===== src/rtl/ram_fifo_ctrl.sv =====
// ram_fifo_ctrl: valid/ready FIFO around a 1-cycle-latency dual-port RAM with a 2-entry output skid.
// Define RAM_FIFO_FLUSH_EN to add the synchronous i_flush input.
module ram_fifo_ctrl #(
    parameter int WIDTH   = 16,
    parameter int DEPTH   = 32,
    parameter int ADDRESS = 5
) (
    input  logic               i_clk,
    input  logic               i_rst_n,
    input  logic               i_valid,
    input  logic [WIDTH-1:0]   i_data,
    output logic               o_ready,
    output logic               o_valid,
    output logic [WIDTH-1:0]   o_data,
    input  logic               i_ready,
`ifdef RAM_FIFO_FLUSH_EN
    input  logic               i_flush,
`endif
    output logic               o_ram_wr_en,
    output logic               o_ram_cs,
    output logic               o_ram_valid,
    output logic [ADDRESS-1:0] o_ram_wr_addr,
    output logic [WIDTH-1:0]   o_ram_wr_data,
    output logic               o_ram_rd_en,
    output logic [ADDRESS-1:0] o_ram_rd_addr,
    input  logic [WIDTH-1:0]   i_ram_rd_data,
    output logic [ADDRESS+1:0] o_count,
    output logic               o_empty,
    output logic               o_full
);
    localparam logic [ADDRESS:0] DEPTH_C = (ADDRESS+1)'(DEPTH);

    logic [ADDRESS:0] wr_ptr_q, wr_ptr_d, rd_ptr_q, rd_ptr_d, ram_cnt;
    logic             pend_q, pend_d;
    logic [1:0]       occ_q, occ_d;
    logic [WIDTH-1:0] head_q, head_d, tail_q, tail_d;
    logic             flush, push, pop, issue;

`ifdef RAM_FIFO_FLUSH_EN
    assign flush = i_flush;
`else
    assign flush = 1'b0;
`endif

    assign ram_cnt       = wr_ptr_q - rd_ptr_q;
    assign o_ready       = (ram_cnt < DEPTH_C) & !flush;
    assign push          = i_valid & o_ready;
    assign o_valid       = occ_q != 2'd0;
    assign pop           = o_valid & i_ready;
    // Reads are only issued when the skid is guaranteed room once the data returns.
    assign issue         = (ram_cnt != '0) & !flush &
                           (({1'b0, occ_q} + {2'b0, pend_q}) < (3'd2 + {2'b0, pop}));
    assign o_data        = head_q;
    assign o_ram_wr_en   = push;
    assign o_ram_cs      = push;
    assign o_ram_valid   = push;
    assign o_ram_wr_addr = wr_ptr_q[ADDRESS-1:0];
    assign o_ram_wr_data = i_data;
    assign o_ram_rd_en   = issue;
    assign o_ram_rd_addr = rd_ptr_q[ADDRESS-1:0];
    assign o_count       = {1'b0, ram_cnt} + {{(ADDRESS+1){1'b0}}, pend_q} + {{ADDRESS{1'b0}}, occ_q};
    assign o_empty       = o_count == '0;
    assign o_full        = !o_ready;

    // Next state: pointers advance on push/issue, returning data lands in head or tail of the skid.
    always_comb begin
        wr_ptr_d = wr_ptr_q + {{ADDRESS{1'b0}}, push};
        rd_ptr_d = rd_ptr_q + {{ADDRESS{1'b0}}, issue};
        pend_d   = issue;
        occ_d    = occ_q + {1'b0, pend_q} - {1'b0, pop};
        head_d   = (pend_q & ((occ_q == 2'd0) | (pop & (occ_q == 2'd1)))) ? i_ram_rd_data :
                   (pop & (occ_q == 2'd2)) ? tail_q : head_q;
        tail_d   = (pend_q & ((occ_q - {1'b0, pop}) == 2'd1)) ? i_ram_rd_data : tail_q;
        if (flush) begin
            wr_ptr_d = '0;
            rd_ptr_d = '0;
            pend_d   = 1'b0;
            occ_d    = 2'd0;
        end
    end

    // State registers with asynchronous clear.
    always_ff @(posedge i_clk or negedge i_rst_n) begin
        if (!i_rst_n) begin
            wr_ptr_q <= '0;
            rd_ptr_q <= '0;
            pend_q   <= 1'b0;
            occ_q    <= 2'd0;
            head_q   <= '0;
            tail_q   <= '0;
        end else begin
            wr_ptr_q <= wr_ptr_d;
            rd_ptr_q <= rd_ptr_d;
            pend_q   <= pend_d;
            occ_q    <= occ_d;
            head_q   <= head_d;
            tail_q   <= tail_d;
        end
    end
endmodule

===== config.mk =====
export PLATFORM = asap7
export DESIGN_NAME = ram_fifo_ctrl
export DESIGN_NICKNAME = d
export VERILOG_FILES = /design/src/rtl/ram_fifo_ctrl.sv
export SDC_FILE = /design/constraint.sdc
export NUM_CORES = 1
export LEC_CHECK = 0
export BUFFER_PORTS_ARGS = -buffer_cell BUFx4_ASAP7_75t_R
export CORE_ASPECT_RATIO = 0.75
export CORE_UTILIZATION = 45
export CORNER = TC
export CTS_BUF_LIST = BUFx4_ASAP7_75t_R BUFx8_ASAP7_75t_R
export CTS_CLUSTER_DIAMETER = 30
export DETAILED_ROUTE_END_ITERATION = 8
export MAX_ROUTING_LAYER = M5
export PLACE_DENSITY = 0.73
export SLEW_MARGIN = 20
export SYNTH_ARGS = -nofsm -noshare
export SYNTH_HDL_FRONTEND = slang
export SYNTH_SLANG_ARGS = --single-unit
export TNS_END_PERCENT = 100

===== constraint.sdc =====
# times in ps, capacitances in fF
create_clock -name i_clk -period 1070 [get_ports i_clk]
set_input_delay 53.5 -clock i_clk [delete_from_list [all_inputs] [get_ports i_clk]]
set_output_delay 53.5 -clock i_clk [all_outputs]
set_load 5 [all_outputs]

### Yosys cells after proc, flatten, opt, wreduce, memory -nomap -nowiden

Cells that the tools add are included.

| storage, ports and cells | value |
|---|---|
| register bits | 47 |
| bits in latches | 0 |
| bits in writable memories | 0 |
| memory bits (read-only) | 0 |
| bits of input ports | 36 |
| output and inout port bits | 57 |
| logic and storage cells | 37 |
| memories kept | 0 |

| operators by class | value |
|---|---|
| add/sub/neg operators | 10 |
| multipliers | 0 |
| div/mod/pow operators | 0 |
| order comparisons | 2 |
| equality and inequality tests | 3 |
| shift-type cells | 0 |
| muxes and demuxes | 2 |
| bitwise logic cells | 8 |
| reductions and logical operators | 6 |

Operators by type and width:

| operator | number |
|---|---|
| 2-to-1 mux 16 bit | 2 |
| adder 6 x 1 -> 6 bit | 2 |
| adder 6 x 1 -> 7 bit | 1 |
| adder 7 x 2 -> 7 bit | 1 |
| AND 1 bit | 7 |
| zero test 7 bit | 1 |
| < comparator 6 bit, second input constant | 1 |
| nonzero test 6 bit | 1 |
| subtractor 6 bit | 1 |
| equality test 2 x 1 -> 1 bit, second input constant | 2 |
| nonzero test 2 bit | 2 |
| subtractor 2 x 1 -> 2 bit | 2 |
| adder 2 x 1 -> 3 bit | 1 |
| adder 2 x 1 -> 3 bit, first input constant | 1 |
| < comparator 3 bit | 1 |
| adder 2 x 1 -> 2 bit | 1 |
| equality test 2 bit, second input constant | 1 |
| zero test 2 bit | 1 |
| zero test 1 bit | 1 |
| OR 1 bit | 1 |

### Logic depth before layout (Yosys ltp)

Gate-level depths: netlist (run 1).

| depth | value |
|---|---|
| depth in word-level cells | 6 |
| mapped depth | 12 |
| gate-level depth less buffers | 10 |

### Worst setup path after synthesis (run 1)

No wires, ideal clock.

| path | value |
|---|---|
| path kind | register -> output |
| start | reg rd_ptr_q[0] |
| end | out o_empty |
| data arrival time | 399.2 ps |
| required time | 1,016.5 ps |
| slack | 617.3 ps |
| cell stages (with the launch flop) | 9 |
| buffers on the path | 1 |
| cell sequence | DFFASRHQNx1 BUFx3 INVx3 AND2x2 FAx1 INVx1 FAx1 INVx1 AND5x1 |

| on the way | value |
|---|---|
| word-level cells in the longest chain between the ends | 4 |

Ends and longest elaborated chain:

| item | line | text |
|---|---|---|
| start: declaration | 33 | `logic [ADDRESS:0] wr_ptr_q, wr_ptr_d, rd_ptr_q, rd_ptr_d, ram_cnt;` |
| start signal: assignment | 93 | `rd_ptr_q <= rd_ptr_d;` |
| subtractor 6 bit | 45 | `assign ram_cnt = wr_ptr_q - rd_ptr_q;` |
| adder 6 x 1 -> 7 bit | 61 | `assign o_count = {1'b0, ram_cnt} + {{(ADDRESS+1){1'b0}}, pend_q} + {{ADDRESS{1'b0}}, occ_q};` |
| adder 7 x 2 -> 7 bit | 61 |  |
| via o_count[1] | 27 | `output logic [ADDRESS+1:0] o_count,` |
| zero test 7 bit | 62 | `assign o_empty = o_count == '0;` |
| end: declaration | 28 | `output logic o_empty,` |

The timed path passes the listed nets, and every way through them passes these cells.

### Final worst setup path (run 1)

| path | value |
|---|---|
| start | reg rd_ptr_q[0] |
| end | out o_ram_rd_en |

| on the way | value |
|---|---|
| word-level cells in the longest chain between the ends | 3 |

Ends and longest elaborated chain:

| item | line | text |
|---|---|---|
| subtractor 6 bit | 45 |  |
| nonzero test 6 bit | 51 | `assign issue = (ram_cnt != '0) & !flush &` |
| AND 1 bit | 51 |  |
| end: declaration | 24 | `output logic o_ram_rd_en,` |

Every way passes these cells.

==> flow_summary.toml, run 1 <==
[die]
dieArea_sq_um = 133.6
rows = 30
initial_core_util = 0.4616
coreArea_sq_um = 88.79
die_w_microns = 13.02
die_y_microns = 10.26
ioPinCount = 93

[grt]
grt_max_degree = 48
grt_pass1_wl_microns = 1173
grt_util_all_layers = 0.08630
overflow = 0
grt_pass1_vias = 2491

[drt]
dr.pass1.iters = 4
drt_wl_total_microns = 707
wl_per_cell_microns = 1.671
highest_layer = "M5"
wl_m3_microns = 337
drt_iter0_markers = 101
viasPerCell = 6.253
ant_nets = 0
wl_m4_microns = 57
num_vias = 2645
routedLengthm2_microns = 271
drc = 0

[final_layout]
area_delta_synth_final_pct = 17.72
fillers = 470
n_antenna_cell = 0
multi_input_area_sq_um = 17.12
final_core_util = 0.5434
nets = 401
final_cell_mix = "BUFx4 (65), INVx1 (48), DFFASRHQNx1 (47), TIEHIx1 (47)"
drive_above_1_share = 0.3691
seq_area_sq_um = 17.82
mostFrequentLayoutCell = "BUFx4"

[logic_synthesis]
avgSynthCellArea_sq_um = 0.1404
synthTopCellsByArea = "DFFASRHQNx1 (43%), XNOR2x2 (7.8%), BUFx2 (6.9%), AO221x1 (6.8%), INVx1 (5.1%)"
synth_flop_cell = "DFFASRHQNx1"
async_flop_share = 1.000
ys_seq_elements = 47
synth.distinct_cells = 30
yosysWarnings = 1
netlist_instances = 292
synth.yosys.seq_area_share = 0.4347
syn_area_sq_um = 40.98
synth_top_cell_area_share = 0.4347
synth_top_area_cell = "DFFASRHQNx1"

[clock_tree]
hold_buffers = 0
cts_root_buf = "BUFx4"
cts_sinks = 47
clockBufferDepth = 2
cts_tree = "done"
cts_max_level = 2
clk_latency_ps = 57
path_clk_slew_ps = 26
cts_made_buffers = 5
cts_setup_buffers = 0
post_cts_resized = 0

[timing]
final-max-slew-violation-count = 0
worstMarginPinSlew_ps = 128.1
period_minus_slack_ps = 504.4
hold_viol_final = 0
skew_ps = 3.462
setup_viol = 0
tns_ps = 0
slew_headroom = 0.5998
max_freq_ghz = 1.983
min_period_over_period = 0.4714
grt_setup_unrepaired = "false"

[worst_setup_path]
critPathKind = "flop to output pin"
cp.depth = 10
path_buf_inv = 3
crit_family = "simple AND/OR/NAND/NOR gates"
cp-start-kind = "flop"
reg2reg_depth = 10
worst_ep_arrival_time_ps = 451
cp_max_fo = 7
cpPeakStageDelay_ps = 90
worstPathCellList = "INVx3, AND2x2, FAx1, OR2x2, MAJx2, XNOR2x2, AND5x1, AO21x1, INVx1, BUFx4"
critPathSlowestCell = "DFFASRHQNx1"
cp.required_ps = 1017
endpoint_kind = "output pin"

[job]
drv_cap = 0

[worst_hold_path]
hold_path_class = "primary input to async pin"

[place]
dpl.hpwl_microns = 525.3
gp_congestion = 0.5534
io_buffers = 60

[status]
status = "completed"
## layout make-up
| cell class | instances | area share |
|---|---|---|
| clock inverter | 3 | 0.004835 |
| timing repair buffer | 61 | 0.1287 |
| clock buffer | 5 | 0.01058 |
| sequential | 47 | 0.3693 |
| inverter | 55 | 0.05289 |
| multi-input combinational | 145 | 0.3548 |
| tie | 47 | 0.04261 |
| tap | 60 | 0.03626 |
## through the flow
step	instance area, sq um	cells	worst slack [ps]	hold slack (ps)
after detailed placement	47.50	415	630.4	70.46
after global placement	47.50	415	640.2	69.93
after CTS	48.25	423	564.0	12.89
after floorplan	43.00	338	617.3	32.34
final	48.25	423	565.7	8.865
after global routing	48.25	423	549.6	12.02
## Yosys cell counts (3+ instances only)
master       instances
NOR2x1              19
AO221x1             19
OA21x2              20
DFFASRHQNx1         47
AND3x1               3
INVx3                3
AND2x2               7
AO21x1               3
OR4x1                4
FAx1                 3
OR3x1                6
BUFx6f               3
XOR2x2               3
INVx1               48
XNOR2x1              3
INVx2                4
NAND2x1             20
MAJx2                4
XNOR2x2             20
BUFx2               39
## state kept, by name (all words and copies together), names as in the netlist
register  flops
pend_q        1
wr_ptr_q      6
rd_ptr_q      6
occ_q         2
o_data       16
tail_q       16
## layer usage
layer / vias to the layer above / GRT usage
M1: 977 / -
M2: 1454 / 0.1494
M3: 151 / 0.1305
M4: 63 / 0.02053
M5: 0 / 0.02498
M6: 0 / -
M7: - / -
## logic make-up (layout without fill, tap and decap cells)
group,after synthesis,count (layout),synth area share
DFF,47,47,0.4347
and+or+nand+nor,64,64,0.1412
other,1,47,0.001067
adders and majority gates,7,7,0.02775
xor gates and xnor gates,26,26,0.1028
AOI/OAI and AO/OA,48,48,0.1459
buffers and inverters,99,124,0.1466
## path summary, 6_finish.rpt
path / end / slack, ps / start
max: o_ram_rd_en / 566 / rd_ptr_q[0]$_DFF_PN0_
min: wr_ptr_q[1]$_DFF_PN0_ / 9 / i_rst_n
max reg2reg: rd_ptr_q[5]$_DFF_PN0_ / 655 / rd_ptr_q[0]$_DFF_PN0_
min reg2reg: tail_q[9]$_DFFE_PN0P_ / 69 / tail_q[9]$_DFFE_PN0P_
max in group asynchronous: o_data[3]$_DFFE_PN0P_ / 1022 / i_rst_n
min in group i_clk: tail_q[6]$_DFFE_PN0P_ / 21 / i_ram_rd_data[6]
## worst register-to-register path: stages (launching register included)
cell and delay, ps:
DFFASRHQNx1 89, INVx3 20, AND2x2 27, FAx1 33, OR2x2 35, MAJx2 25, XNOR2x2 36, AND5x1 25
AO21x1 38, OR3x1 39, XOR2x2 34
Power of run 1 is not shown: default switching activity piles up to over one toggle a cycle in this logic, so the estimate is an artifact.
==> inputs of run 2 (changes only) <==
--- a/config.mk
+++ b/config.mk
@@ -5,6 +5,7 @@
 export SDC_FILE = /design/constraint.sdc
 export NUM_CORES = 1
 export LEC_CHECK = 0
+export ABC_AREA = 1
 export BUFFER_PORTS_ARGS = -buffer_cell BUFx4_ASAP7_75t_R
 export CORE_ASPECT_RATIO = 0.75
 export CORE_UTILIZATION = 45
==> constraint.sdc (replaced) <==
# times in ps, capacitances in fF
create_clock -name i_clk -period 490 [get_ports i_clk]
set_input_delay 24.5 -clock i_clk [delete_from_list [all_inputs] [get_ports i_clk]]
set_output_delay 24.5 -clock i_clk [all_outputs]
set_load 5 [all_outputs]
==> flow_summary.toml, run 2 <==
[status]
status = "completed"

[place]
dpl.cell_count = 454
gp_congestion = 0.6155
io_buffers = 60
postPlaceCellArea_sq_um = 50.74
dpl.hpwl_microns = 589.9

[clock_tree]
cts_made_buffers = 5
cts_setup_buffers = 0
clk_latency_ps = 57
clockBufferDepth = 2
cts_max_level = 2
cts_tree = "done"
cts_sinks = 47
path_clk_slew_ps = 27
cts_root_buf = "BUFx4"

[grt]
grt_pass1_vias = 2722
grt_pass1_wl_microns = 1316
overflow = 0
grt_util_all_layers = 0.09347
grt_max_degree = 48

[final_layout]
final_core_util = 0.5564
drive_above_1_share = 0.3947
final_cell_mix = "BUFx4 (66), INVx1 (59), DFFASRHQNx1 (47), TIEHIx1 (47), NAND2x1 (31)"
nets = 456
mostFrequentLayoutCell = "BUFx4"
area_delta_synth_final_pct = 20.25
layout.cells.non_filler = 480
stdcell_area_sq_um = 52.81
n_antenna_cell = 0

[logic_synthesis]
syn_area_sq_um = 43.92
ys_top_cells_by_count = "INVx1 (59), DFFASRHQNx1 (47), BUFx2 (34)"
ys_seq_elements = 47
netlist_instances = 322
synth.distinct_cells = 31
avgSynthCellArea_sq_um = 0.1364
async_flop_share = 1.000
yosysWarnings = 1
synth.yosys.seq_area_share = 0.4057
synth_flop_cell = "DFFASRHQNx1"
synthTopCellsByArea = "DFFASRHQNx1 (41%), XOR2x2 (6.6%), NAND2x1 (6.2%), INVx1 (5.9%), BUFx2 (5.6%)"
synth_top_area_cell = "DFFASRHQNx1"
synth_most_common_cell = "INVx1"
synth_top_cell_area_share = 0.4057

[worst_setup_path]
cp-start-kind = "flop"
cp-startpoint = "rd_ptr_q[0]$_DFF_PN0_"
cp.required_ps = 466
regToRegStartpoint = "rd_ptr_q[0]$_DFF_PN0_"
critPathKind = "flop to output pin"
endpoint_kind = "output pin"
worst_ep_arrival_time_ps = 441
cp_max_fo = 5

[drt]
drt_wl_total_microns = 792
viasPerCell = 6.023
ant_nets = 0
drc = 0
num_vias = 2891
wl_per_cell_microns = 1.650
dr.pass1.iters = 4
drt_iter0_markers = 62

[timing]
max_freq_ghz = 2.149
skew_ps = 3.805
tns_ps = 0
min_period_over_period = 0.9495
final-max-slew-violation-count = 0
period_minus_slack_ps = 465.2
grt_setup_unrepaired = "false"
hold_viol_final = 0
worstMarginPinSlew_ps = 127.6
slew_headroom = 0.6012
setup_viol = 0

[die]
die_w_microns = 13.41
die_y_microns = 10.56
initial_core_util = 0.4627
rows = 31
coreArea_sq_um = 94.92
dieArea_sq_um = 141.5
ioPinCount = 93

[job]
drv_cap = 0

[worst_hold_path]
hold_path_class = "primary input to async pin"
-- run 2: path summary, 6_finish.rpt --
path	end	slack, ps	cells past startpoint
worst min register to register	wr_ptr_q[5]$_DFF_PN0_	61	1
max in group asynchronous	rd_ptr_q[4]$_DFF_PN0_	440	3
worst min-delay path	o_data[3]$_DFFE_PN0P_	11	3
min in group i_clk	tail_q[3]$_DFFE_PN0P_	11	3
worst max register to register	rd_ptr_q[2]$_DFF_PN0_	98	13
worst max-delay path	o_empty	25	11
-- run 2: cells by family (layout without fill, tap and decap cells) --
| kind of cell | count (synthesis) | after routing | share of synthesized area |
|---|---|---|---|
| fa+ha+maj | 4 | 4 | 0.01726 |
| xor+xnor | 20 | 20 | 0.07337 |
| simple gates | 93 | 93 | 0.2092 |
| buf+inv | 103 | 153 | 0.1474 |
| flops | 47 | 47 | 0.4057 |
| other cells | 1 | 47 | 0.0009960 |
| compound gates | 54 | 54 | 0.1461 |
-- run 2: metal layers --
layer | vias to the layer above | global-route usage | wire, microns
M1 | 1091 | - | -
M2 | 1565 | 0.1798 | 332
M3 | 167 | 0.1296 | 352
M4 | 68 | 0.02231 | 73
M5 | 0 | 0.02140 | 34
M6 | 0 | - | 0
M7 | - | - | 0
-- run 2: layout make-up --
| class | count | area (sq um) |
|---|---|---|
| clock inverters | 2 | 0.1458 |
| clock buffers | 6 | 0.6124 |
| well taps | 62 | 1.808 |
| multi-input cells | 171 | 19.58 |
| fillers | 498 | 42.11 |
| flip-flops and latches | 47 | 17.82 |
| repair buffers | 80 | 7.611 |
| tie cells | 47 | 2.056 |
| inverters | 65 | 3.178 |
-- run 2: worst max-delay path: stages, from the launching register on --
cell and delay (ps):
DFFASRHQNx1 88, INVx5 18, NAND2x1 20, INVx1 17, FAx1 53, INVx1 21
FAx1 27, AND2x2 31, AO21x1 24, OR5x1 44, NOR2x1 11, BUFx4 29
-- run 2: through the flow --
stage / hold WS (ps) / worst slack (ps)
finish: 10.65 / 24.77
global route: 8.429 / 3.582
CTS: 0.5143 / 21.53
detailed placement: 49.12 / 87.48
global placement: 49.12 / 93.34
floorplan: 3.337 / 43.11
-- run 2: what timing repair did --
| action | CTS | global route |
|---|---|---|
| gates resized for setup | 0 | 0 |
| hold endpoints to repair | 79 | 2 |
| hold buffers | 17 | 1 |
Power of run 2 is left out for the same reason.
==> inputs of run 3 (changes only) <==
--- a/config.mk
+++ b/config.mk
@@ -14,7 +14,7 @@
 export CTS_CLUSTER_DIAMETER = 30
 export DETAILED_ROUTE_END_ITERATION = 8
 export MAX_ROUTING_LAYER = M5
-export PLACE_DENSITY = 0.73
+export PLACE_DENSITY = 0.79
 export SLEW_MARGIN = 20
 export SYNTH_ARGS = -nofsm -noshare
 export SYNTH_HDL_FRONTEND = slang
==> flow_summary.toml, run 3 (synthesis results as in run 2) <==
[status]
status = "completed"

[die]
dieArea_sq_um = 141.5
die_y_microns = 10.56
ioPinCount = 93
initial_core_util = 0.4627
coreArea_sq_um = 94.92
die_w_microns = 13.41
rows = 31

[worst_setup_path]
cpPeakStageDelay_ps = 88
critPathKind = "flop to output pin"
crit_family = "simple AND/OR/NAND/NOR gates"
worst_ep_arrival_time_ps = 446
cp_max_fo = 5
cp.required_ps = 466
worstPathCellList = "INVx5, NAND2x1, INVx1, FAx1, INVx1, FAx1, AND2x2, AO21x1, OR5x1, NOR2x1, BUFx4"
endpoint_kind = "output pin"
path_buf_inv = 4
critPathSlowestCell = "DFFASRHQNx1"
cp-start-kind = "flop"

[clock_tree]
cts_sinks = 47
cts_made_buffers = 5
cts_root_buf = "BUFx4"
cts_max_level = 2
clk_latency_ps = 57
path_clk_slew_ps = 28
cts_tree = "done"
clockBufferDepth = 2

[timing]
setup_viol = 0
worstMarginPinSlew_ps = 126.6
min_period_over_period = 0.9602
period_minus_slack_ps = 470.5
layout_setup_ws_ps = 19.52
slew_headroom = 0.6045
skew_ps = 3.530
hold_viol_final = 0
max_freq_ghz = 2.125
grt_setup_unrepaired = "false"
tns_ps = 0
final-max-slew-violation-count = 0

[grt]
grt_util_all_layers = 0.09413
overflow = 0
grt_pass1_vias = 2721
grt_pass1_wl_microns = 1316
grt_max_degree = 48

[final_layout]
final_core_util = 0.5564
area_delta_synth_final_pct = 20.25
final_cell_mix = "BUFx4 (66), INVx1 (59), DFFASRHQNx1 (47), TIEHIx1 (47), NAND2x1 (31)"
nets = 456
mostFrequentLayoutCell = "BUFx4"
drive_above_1_share = 0.3947
n_antenna_cell = 0
fillers = 486

[drt]
dr.pass1.iters = 4
drt_wl_total_microns = 811
wl_per_cell_microns = 1.690
viasPerCell = 5.969
drt_iter0_markers = 83
drc = 0
ant_nets = 0
num_vias = 2865

[place]
dpl.hpwl_microns = 623.2
io_buffers = 60
dp_slack_ps = 84.16
gp_congestion = 0.6081

[worst_hold_path]
hold_path_class = "primary input to flop"

[job]
drv_cap = 0
run 3: cell count changes in the layout (fill, tap and decap cells not counted):
cell / previous run / this run
INVx4: 1 / 2
INVx3: 4 / 2
INVx2: 0 / 1
run 3: metrics by stage:
step           area (sq um)  std cells  hold WS [ps]
5_1_grt               52.81        480         8.779
6_report              52.81        480         10.29
4_1_cts               52.74        479         1.133
2_1_floorplan         45.93        368         3.337
3_5_place_dp          50.74        454         49.12
3_3_place_gp          50.74        454         49.12
run 3: final cells by class:
cell class / count / area [sq um] / area share
Timing Repair Buffer: 80 / 7.611 / 0.1441
Inverter: 65 / 3.178 / 0.06019
Clock inverter: 2 / 0.1458 / 0.002761
Sequential cell: 47 / 17.82 / 0.3374
Tie cell: 47 / 2.056 / 0.03893
Multi-Input combinational cell: 171 / 19.58 / 0.3708
Clock buffer: 6 / 0.6124 / 0.01160
Tap cell: 62 / 1.808 / 0.03424
run 3: repair_timing:
item | in CTS | in global routing
hold endpoints to repair | 79 | 7
resized for setup | 0 | 0
hold buffers | 17 | 1
setup buffers | 0 | 0
run 3: final timing paths:
path | slack (ps) | cells after the start | start | endpoint
max | 20 | 11 | rd_ptr_q[0]$_DFF_PN0_ | o_empty
min | 10 | 3 | i_ram_rd_data[11] | tail_q[11]$_DFFE_PN0P_
max reg2reg | 96 | 13 | rd_ptr_q[0]$_DFF_PN0_ | rd_ptr_q[2]$_DFF_PN0_
min reg2reg | 61 | 1 | wr_ptr_q[5]$_DFF_PN0_ | wr_ptr_q[5]$_DFF_PN0_
max in group asynchronous | 440 | 3 | i_rst_n | rd_ptr_q[5]$_DFF_PN0_
min in group asynchronous | 10 | 3 | i_rst_n | o_data[10]$_DFFE_PN0P_
run 3: worst reg2reg max path, stage delays in order (launching register included):
cell	delay (ps)
DFFASRHQNx1	88
INVx5	19
NAND2x1	20
INVx1	17
FAx1	33
OAI21x1	24
AOI21x1	16
XOR2x2	31
INVx1	27
NOR2x2	19
AOI21x1	26
NAND2x1	21
OAI21x1	15
AND2x2	25
run 3: routing by layer:
layer	routed length (microns)	global-route usage	vias up
M1	-	-	1092
M7	0	-	-
M6	0	-	0
M4	78	0.02231	68
M2	337	0.1748	1528
M5	44	0.02743	0
M3	351	0.1314	177
Power of run 3 is left out for the same reason.
